===== src/rtl/sec_min_stopwatch.sv =====
// ============================================================================
// Module  : sec_min_stopwatch
// Brief   : MM:SS BCD stopwatch with start/stop, clear, lap freeze and
//           wrap-or-saturate behaviour at 59:59.
// Revision: 1.0
// ============================================================================
`default_nettype none

module sec_min_stopwatch #(
    parameter bit SAT = 1'b0
) (
    input  logic       clk,
    input  logic       rst,
    input  logic       ce,
    input  logic       start_stop,
    input  logic       clr,
    input  logic       lap,
    output logic [3:0] sec_lo,
    output logic [3:0] sec_hi,
    output logic [3:0] min_lo,
    output logic [3:0] min_hi,
    output logic       running,
    output logic       lap_active,
    output logic       ovf
);

    localparam logic [1:0] IDLE = 2'd0;
    localparam logic [1:0] RUN  = 2'd1;
    localparam logic [1:0] STOP = 2'd2;

    // Digits packed as {min_hi, min_lo, sec_hi, sec_lo}
    logic [1:0]  state, state_nxt;
    logic [15:0] cnt, cnt_nxt, cnt_inc;
    logic [15:0] lap_cnt, lap_cnt_nxt;
    logic        lap_active_nxt;
    logic        ovf_nxt;
    logic        sat_hold, sat_hold_nxt;
    logic        tick;
    logic        at_max;

    assign tick   = (state == RUN) && ce;
    assign at_max = (cnt == 16'h5959);

    // BCD ripple increment; 59:59 naturally rolls to 00:00
    always_comb begin
        cnt_inc = cnt;
        if (cnt[3:0] != 4'd9) begin
            cnt_inc[3:0] = cnt[3:0] + 4'd1;
        end else begin
            cnt_inc[3:0] = 4'd0;
            if (cnt[7:4] != 4'd5) begin
                cnt_inc[7:4] = cnt[7:4] + 4'd1;
            end else begin
                cnt_inc[7:4] = 4'd0;
                if (cnt[11:8] != 4'd9) begin
                    cnt_inc[11:8] = cnt[11:8] + 4'd1;
                end else begin
                    cnt_inc[11:8] = 4'd0;
                    if (cnt[15:12] != 4'd5) begin
                        cnt_inc[15:12] = cnt[15:12] + 4'd1;
                    end else begin
                        cnt_inc[15:12] = 4'd0;
                    end
                end
            end
        end
    end

    always_comb begin
        state_nxt      = state;
        cnt_nxt        = cnt;
        lap_cnt_nxt    = lap_cnt;
        lap_active_nxt = lap_active;
        ovf_nxt        = 1'b0;
        sat_hold_nxt   = sat_hold;
        case (state)
            IDLE: begin
                cnt_nxt = 16'h0000;
                if (start_stop) state_nxt = RUN;
                if (lap)        lap_active_nxt = 1'b0;
            end
            RUN: begin
                if (tick) begin
                    if (!at_max) begin
                        cnt_nxt = cnt_inc;
                    end else if (!SAT) begin
                        cnt_nxt = cnt_inc;
                        ovf_nxt = 1'b1;
                    end else if (!sat_hold) begin
                        // Saturate once: flag, stop, and hold 59:59 until cleared
                        ovf_nxt      = 1'b1;
                        sat_hold_nxt = 1'b1;
                        state_nxt    = STOP;
                    end
                end
                if (start_stop) state_nxt = STOP;
                if (lap) begin
                    if (lap_active) begin
                        lap_active_nxt = 1'b0;
                    end else begin
                        lap_cnt_nxt    = cnt_nxt;
                        lap_active_nxt = 1'b1;
                    end
                end
            end
            STOP: begin
                if (lap) lap_active_nxt = 1'b0;
                if (clr) begin
                    state_nxt      = IDLE;
                    cnt_nxt        = 16'h0000;
                    lap_active_nxt = 1'b0;
                    sat_hold_nxt   = 1'b0;
                end else if (start_stop) begin
                    state_nxt = RUN;
                end
            end
            default: state_nxt = IDLE;
        endcase
    end

    always_ff @(posedge clk or posedge rst) begin
        if (rst) begin
            state      <= IDLE;
            cnt        <= 16'h0000;
            lap_cnt    <= 16'h0000;
            lap_active <= 1'b0;
            ovf        <= 1'b0;
            sat_hold   <= 1'b0;
        end else begin
            state      <= state_nxt;
            cnt        <= cnt_nxt;
            lap_cnt    <= lap_cnt_nxt;
            lap_active <= lap_active_nxt;
            ovf        <= ovf_nxt;
            sat_hold   <= sat_hold_nxt;
        end
    end

    assign {min_hi, min_lo, sec_hi, sec_lo} = lap_active ? lap_cnt : cnt;
    assign running = (state == RUN);

endmodule

`default_nettype wire


===== config.mk =====
export PLATFORM = ihp-sg13g2
export DESIGN_NAME = sec_min_stopwatch
export DESIGN_NICKNAME = d
export VERILOG_FILES = /design/src/rtl/sec_min_stopwatch.sv
export SDC_FILE = /design/constraint.sdc
export NUM_CORES = 1
export LEC_CHECK = 0
export ABC_AREA = 1
export CORE_MARGIN = 20
export CORE_UTILIZATION = 55
export DETAILED_ROUTE_END_ITERATION = 12
export DONT_BUFFER_PORTS = 1
export GPL_ROUTABILITY_DRIVEN = 0
export GPL_TIMING_DRIVEN = 0
export PLACE_DENSITY = 0.73
export SKIP_CTS_REPAIR_TIMING = 1
export SLEW_MARGIN = 0
export SYNTH_ARGS = -nofsm -noshare
export SYNTH_HDL_FRONTEND = slang
export SYNTH_SLANG_ARGS = --single-unit
export TNS_END_PERCENT = 5

===== constraint.sdc =====
create_clock -name clk -period 1.7 [get_ports clk]
set_clock_uncertainty 0.2 [all_clocks]
set_input_delay 0.17 -clock clk [delete_from_list [all_inputs] [get_ports clk]]
set_output_delay 0.17 -clock clk [all_outputs]
set_load 0.05 [all_outputs]

==> metrics.txt, run 1 <==
run status finished clean; cell row count 20; Final nets about 260; CTS clk-pin slew, worst paths approximately 40 ps; clock root cell buf_4; largest family of logic cells by synthesized area simple AND/OR/NAND/NOR gates; Critical path buffers and inverters 3; # port buffers 0; final worst path period share 95.44%; fin util 64.08%; switching pwr 0.5694 mW; RSZ-0062 raised after global routing true; syn_area_per_cell between 10 and 15 um2; later-pin clock latency in the skew report about 220 ps; Fillers slightly above 300; Slowest cell on crit path o21ai_1; maximum fanout along the worst path 8; Multi-input gate area 1410 um2; die area 14,080 um2; static leakage roughly 150 nW; post-synthesis xor/xnor area fraction 2.559%; simple-gate portion of the synthesized area between 20% and 30%; Num CTS Buffers 9; Top Ports 25; final setup vio count 0; Pint around 1.6 mW; All-Layer GR Usage between 6 and 7%; Gate Count Post-Synth 227; Synth top area share about half; share of layout cells above drive strength 1 about 11%; Die X between 100 and 150 um; worst-path cell chain buf_8 -> buf_2 -> buf_4 -> o21ai_1; clk buf depth 2; Gate power share approximately a fifth; fin cells around 260; compound-cell area share of the yosys netlist between 10 and 15%; initial antenna violation count 0; Flop pwr share between 60% and 70%; initial core utilization a little under three fifths; number of remaining DRC errors 0; CTS H-tree depth 3; Final Power ~2.2 mW; Via density between 6 and 7; register bit total from synthesis 36; wirelength, routed 6293 um; grt total ovfl 0; IR Drop Worst-Case VDD 0.004617 V; Avg WL per Cell between 20 and 25 um; Slew HR just under 80%; Taps Inserted 0; kind of critical path reg -> out; Worst-Margin Slew 565.0 ps; Cells after DPL 240; power share of the clock group 18.4%; number of global-route vias before repair approximately 1,600; Net Sw Frac roughly 26%; max incr delay on CP roughly 460 ps; Die Ht about 120 um; CP Data Arrival Time 1250 ps; CTS tree built; Reg area around 1800 um2; first-pass GRT wire length 10,020 um; initial DRC count 64; PwrDens approximately 580 nW/um2; max-fanout violation count 0; Tmin final between 1500 and 2000 ps; synth warn 1; WP data required between 1000 and 1500 ps; drt first pass iters 4; vias roughly 1,600; syn_nets about 230; largest net degree at the start of global routing 9; Worst Setup End Kind primary output; area growth from synthesis to layout 11.35%; family with the most delay on the worst path compound AO/OA/AOI/OAI gates; final slew viol count 0; post-synthesis mux area share under 10%; Sink Count 36; core area 5915 um2; Yosys cell types 21; DP Wirelength roughly 4700 um; hold crit path type in -> async; maxcap violations 0; Final ANT Viol Nets 0; dominant cells by area after synthesis dfrbpq_1 52%, nand2_1 12%, o21ai_1 9.1%; Hold Violations, Final 0; Cell Area, Synth 3404 um2; CP startpoint kind flip-flop; area leader, netlist dfrbpq_1; diodes inserted 0; post-synthesis sequential area ratio roughly 52%; fmax between 600 and 700 MHz
-- cells by family after synthesis --
family | Yosys count
buf+inv | 39
flops | 36
simple gates | 94
xor+xnor | 6
mux | 9
compound gates | 43
-- worst paths after layout --
| check | start | to | slack, ps | cells past startpoint |
|---|---|---|---|---|
| max | lap_active$_DFFE_PP0P_ | min_lo[0] | 80 | 4 |
| min | rst | ovf$_DFF_PP0_ | 10 | 2 |
| max reg2reg | state[1]$_DFFE_PP0P_ | cnt[13]$_DFFE_PP0P_ | 120 | 10 |
| min reg2reg | lap_cnt[14]$_DFFE_PP0P_ | lap_cnt[14]$_DFFE_PP0P_ | 100 | 2 |
| max in group asynchronous | rst | cnt[7]$_DFFE_PP0P_ | 800 | 4 |
| min in group clk | ce | cnt[0]$_DFFE_PP0P_ | 10 | 3 |
-- power groups by stage --
| stage | Sequential (mW) | Clock [mW] | Combinational (mW) |
|---|---|---|---|
| finish | 1.34 | 0.405 | 0.464 |
| global route | 1.34 | 0.455 | 0.505 |
| CTS | 1.33 | 0.415 | 0.409 |
| detailed placement | 1.35 | 0 | 0.405 |
| global placement | 1.34 | 0 | 0.378 |
| floorplan | 1.33 | 0 | 0.293 |
-- per-layer routing --
metal	routed length, um	GRT usage (%)	vias to the layer above
Metal1	-	-	827
Metal2	3170	16.80	709
Metal3	2912	10.45	20
Metal4	211	0	0
Metal5	0	0	-
-- cell usage in the layout, fill, tap and decap left out, drive strengths merged --
master / netlist / layout
nor2b: 1 / 1
inv: 31 / 35
dfrbpq: 36 / 36
a21o: 1 / 1
a21oi: 7 / 7
and2: 1 / 1
buf: 8 / 31
o21ai: 34 / 34
xnor2: 6 / 6
nand3b: 2 / 2
nor2: 14 / 14
mux2: 9 / 9
nand2: 55 / 55
nor4: 1 / 1
nand4: 3 / 3
nor3: 8 / 8
a22oi: 1 / 1
dlygate4sd3: 0 / 4
nand3: 9 / 9
-- per-stage QoR --
step	setup TNS (ps)	hold WS, ps	instance area, um2	worst slack, ps
finish	0	10.36	3790	77.47
global route	-4.823	14.39	3790	-3.449
CTS	-3905	-182.6	3651	-221.6
detailed placement	-842.3	61.30	3498	-123.6
global placement	0	57.48	3404	29.96
floorplan	0	51.51	3404	287.1
-- flip-flops by register name, summed over array words and instances (netlist names) --
signal      flops
ovf             1
state           2
lap_active      1
lap_cnt        16
cnt            16
-- final cells by class --
type	instances	share of cell area, %
Sequential cell	36	46.67
Clock inverter	4	0.5744
Multi-Input combinational cell	152	37.19
Clock buffer	9	3.447
Buffer	8	2.106
Inverter	31	4.643
Timing Repair Buffer	18	5.361
-- synth_stat cells --
cell and number:
and2_1 1, buf_1 7, a21oi_1 7, nor2_1 14, nand3_1 9, a21o_1 1
nor2b_2 1, inv_1 30, nand3b_1 2, o21ai_1 34, nand4_1 3, nand2_1 55
nor4_1 1, xnor2_1 6, mux2_1 9, buf_2 1, nor3_2 2, a22oi_1 1
inv_4 1, nor3_1 6, dfrbpq_1 36
Power figures use the tool's default switching activity.
==> run 2, diff against run 1 <==
--- a/config.mk
+++ b/config.mk
@@ -5,14 +5,14 @@
 export SDC_FILE = /design/constraint.sdc
 export NUM_CORES = 1
 export LEC_CHECK = 0
-export ABC_AREA = 1
 export CORE_MARGIN = 20
 export CORE_UTILIZATION = 55
 export DETAILED_ROUTE_END_ITERATION = 12
 export DONT_BUFFER_PORTS = 1
 export GPL_ROUTABILITY_DRIVEN = 0
 export GPL_TIMING_DRIVEN = 0
-export PLACE_DENSITY = 0.73
+export MAX_ROUTING_LAYER = Metal4
+export PLACE_DENSITY = 0.83
 export SKIP_CTS_REPAIR_TIMING = 1
 export SLEW_MARGIN = 0
 export SYNTH_ARGS = -nofsm -noshare
==> metrics.txt, run 2 <==
run status finished clean; most frequent cells in the layout 35 x dfrbpq_1, 23 x nand2_1, 23 x o21ai_1; Final ANT Viol Nets 0; setup TNS 0 ps; Slew HR 77.35%; static leakage between 150 and 200 nW; Synth top area share a little under half; post-synthesis sequential area ratio 46.55%; prevailing post-synth register cell dfrbpq_1; grt total ovfl 0; Avg WL per Cell about 29 um; syn_area_per_cell ~16 um2; PwrDens between 600 and 700 nW/um2; maximum fanout along the worst path 8; worst-path cell chain buf_8 -> buf_16 -> buf_16 -> buf_16 -> o21ai_1; wirelength, routed around 8000 um; clk buf depth 2; Die Ht around 120 um; CTS H-tree depth 3; maxcap violations 0; final setup vio count 0; compound-cell area share of the yosys netlist 14.79%; die area 15,130 um2; Largest regs cnt (16), lap_cnt (16), state (2); All-Layer GR Usage 9.762%; initial antenna violation count 0; hold crit path type in -> reg; DP Wirelength 5680 um; number of global-route vias before repair 1,862; Yosys cell types 28; WHS Path Cells 3; instance count on the critical path 5; initial core utilization a little under 60%; cell row count 21; core area approximately 6600 um2; vias around 1,900; Via density around 7.0; Die X 123.0 um; initial DRC count roughly 170; post-synthesis mux area share 9.100%; Num CTS Buffers 9; Taps Inserted 0; synth warn 1; syn_nets between 200 and 250; diodes inserted 0; commonest non-fill, non-tap cell in the layout dfrbpq_1; clock root cell buf_4; max incr delay on CP around 450 ps; CTS clk-pin slew, worst paths approximately 40 ps; Worst Reg2Reg Path Length in Cells 7; # port buffers 0; Top Ports 25; final slew viol count 0; Worst-Margin Slew 567.9 ps; simple-gate portion of the synthesized area between 20% and 30%; Hold Violations, Final 0; register bit total from synthesis 36; Cell Area, Synth around 3800 um2; final worst path period share a little over nine tenths; IR Drop Worst-Case VDD 0.004621 V; area leader, netlist dfrbpq_1; dominant cells by area after synthesis dfrbpq_1 47%, mux2_1 9.1%, o21ai_1 5.5%; later-pin clock latency in the skew report ~220 ps; Final nets 279; CP Data Arrival Time roughly 1300 ps; Critical path buffers and inverters 4; drt first pass iters 4; Sink Count 36; WP data required about 1300 ps; Slowest cell on crit path o21ai_1; most used cell, CP buf_16; CTS tree built; Final Power around 2.6 mW; kind of critical path reg -> out; family with the most delay on the worst path compound AO/OA/AOI/OAI gates; area growth from synthesis to layout 13.51%; Worst Setup End Kind primary output; max-fanout violation count 0; first-pass GRT wire length between 10,000 and 15,000 um; RSZ-0062 raised after global routing true; largest family of logic cells by synthesized area simple AND/OR/NAND/NOR gates; Gate Count Post-Synth between 200 and 250; largest net degree at the start of global routing 9; CP startpoint kind flip-flop; post-synthesis xor/xnor area fraction 2.682%; Tmin final around 1600 ps; most common library cells after synthesis 36 x dfrbpq_1, 23 x nand2_1, 23 x o21ai_1; fmax 606.6 MHz; share of layout cells above drive strength 1 9.818%; number of remaining DRC errors 0; top-count cell post-synth dfrbpq_1
[run 2: cell count changes in the layout (fill, tap and decap cells not counted), sizes merged, moves of 10 or more]
| cell | change |
|---|---|
| nand2 | -32 |
| inv | -15 |
| a21oi | +13 |
| nand2b | +13 |
| buf | +11 |
| o21ai | -11 |
| mux2 | +10 |
[run 2: cell families after synthesis]
kind of cell,after synthesis
compound gates,57
xor+xnor,7
flops,36
buf+inv,30
mux,19
simple gates,89
[run 2: tightest hold or removal path: cells and delay by family]
family | cells | cell delay (ps)
AO/OA/AOI/OAI | 1 | 90
AND/OR/NAND/NOR | 2 | 140
[run 2: per-stage QoR]
stage | instances | hold WS (ps) | instance area (um2) | util (%) | setup slack, ps
after CTS | 269 | -178.3 | 4072 | 62.13 | -334.0
after detailed placement | 256 | 57.70 | 3919 | 59.80 | -97.60
after global routing | 275 | 18.66 | 4300 | 65.61 | -14.18
final | 275 | 12.05 | 4300 | 65.61 | 51.52
after floorplan | 238 | 48.48 | 3788 | - | 284.6
after global placement | 238 | 54.44 | 3788 | 57.81 | 66.93
[run 2: final cells by class]
type | instances | area, um2
Fill cell | 334 | 2253
Multi-Input combinational cell | 172 | 1823
Clock buffer | 9 | 130.6
Buffer | 14 | 168.7
Clock inverter | 4 | 21.77
Inverter | 16 | 87.09
Sequential cell | 36 | 1765
Timing Repair Buffer | 24 | 303.0
[run 2: routing by layer]
layer   GRT usage [%]  share of wire, %  wire, um  vias up
Metal1              -                 -         -      930
Metal2          18.54                51      4036      908
Metal3          10.27                42      3334       92
Metal4         0.3075               7.2       568        0
Metal5              -                 0         0        -
[run 2: power by group]
part           switching (mW)  internal, mW  total (mW)
logic                   0.460         0.312       0.772
registers              0.0799          1.38        1.46
clock network           0.209         0.201       0.410
[run 2: worst paths after layout]
| path | start | to | slack, ps |
|---|---|---|---|
| worst min register to register | cnt[13]$_DFFE_PP0P_ | ovf$_DFF_PP0_ | 70 |
| worst max register to register | cnt[2]$_DFFE_PP0P_ | lap_cnt[14]$_DFFE_PP0P_ | 80 |
| max in group asynchronous | rst | lap_cnt[5]$_DFFE_PP0P_ | 740 |
| worst max-delay path | lap_active$_DFFE_PP0P_ | min_lo[3] | 50 |
| worst min-delay path | ce | cnt[1]$_DFFE_PP0P_ | 10 |
| min in group asynchronous | rst | lap_cnt[3]$_DFFE_PP0P_ | 70 |
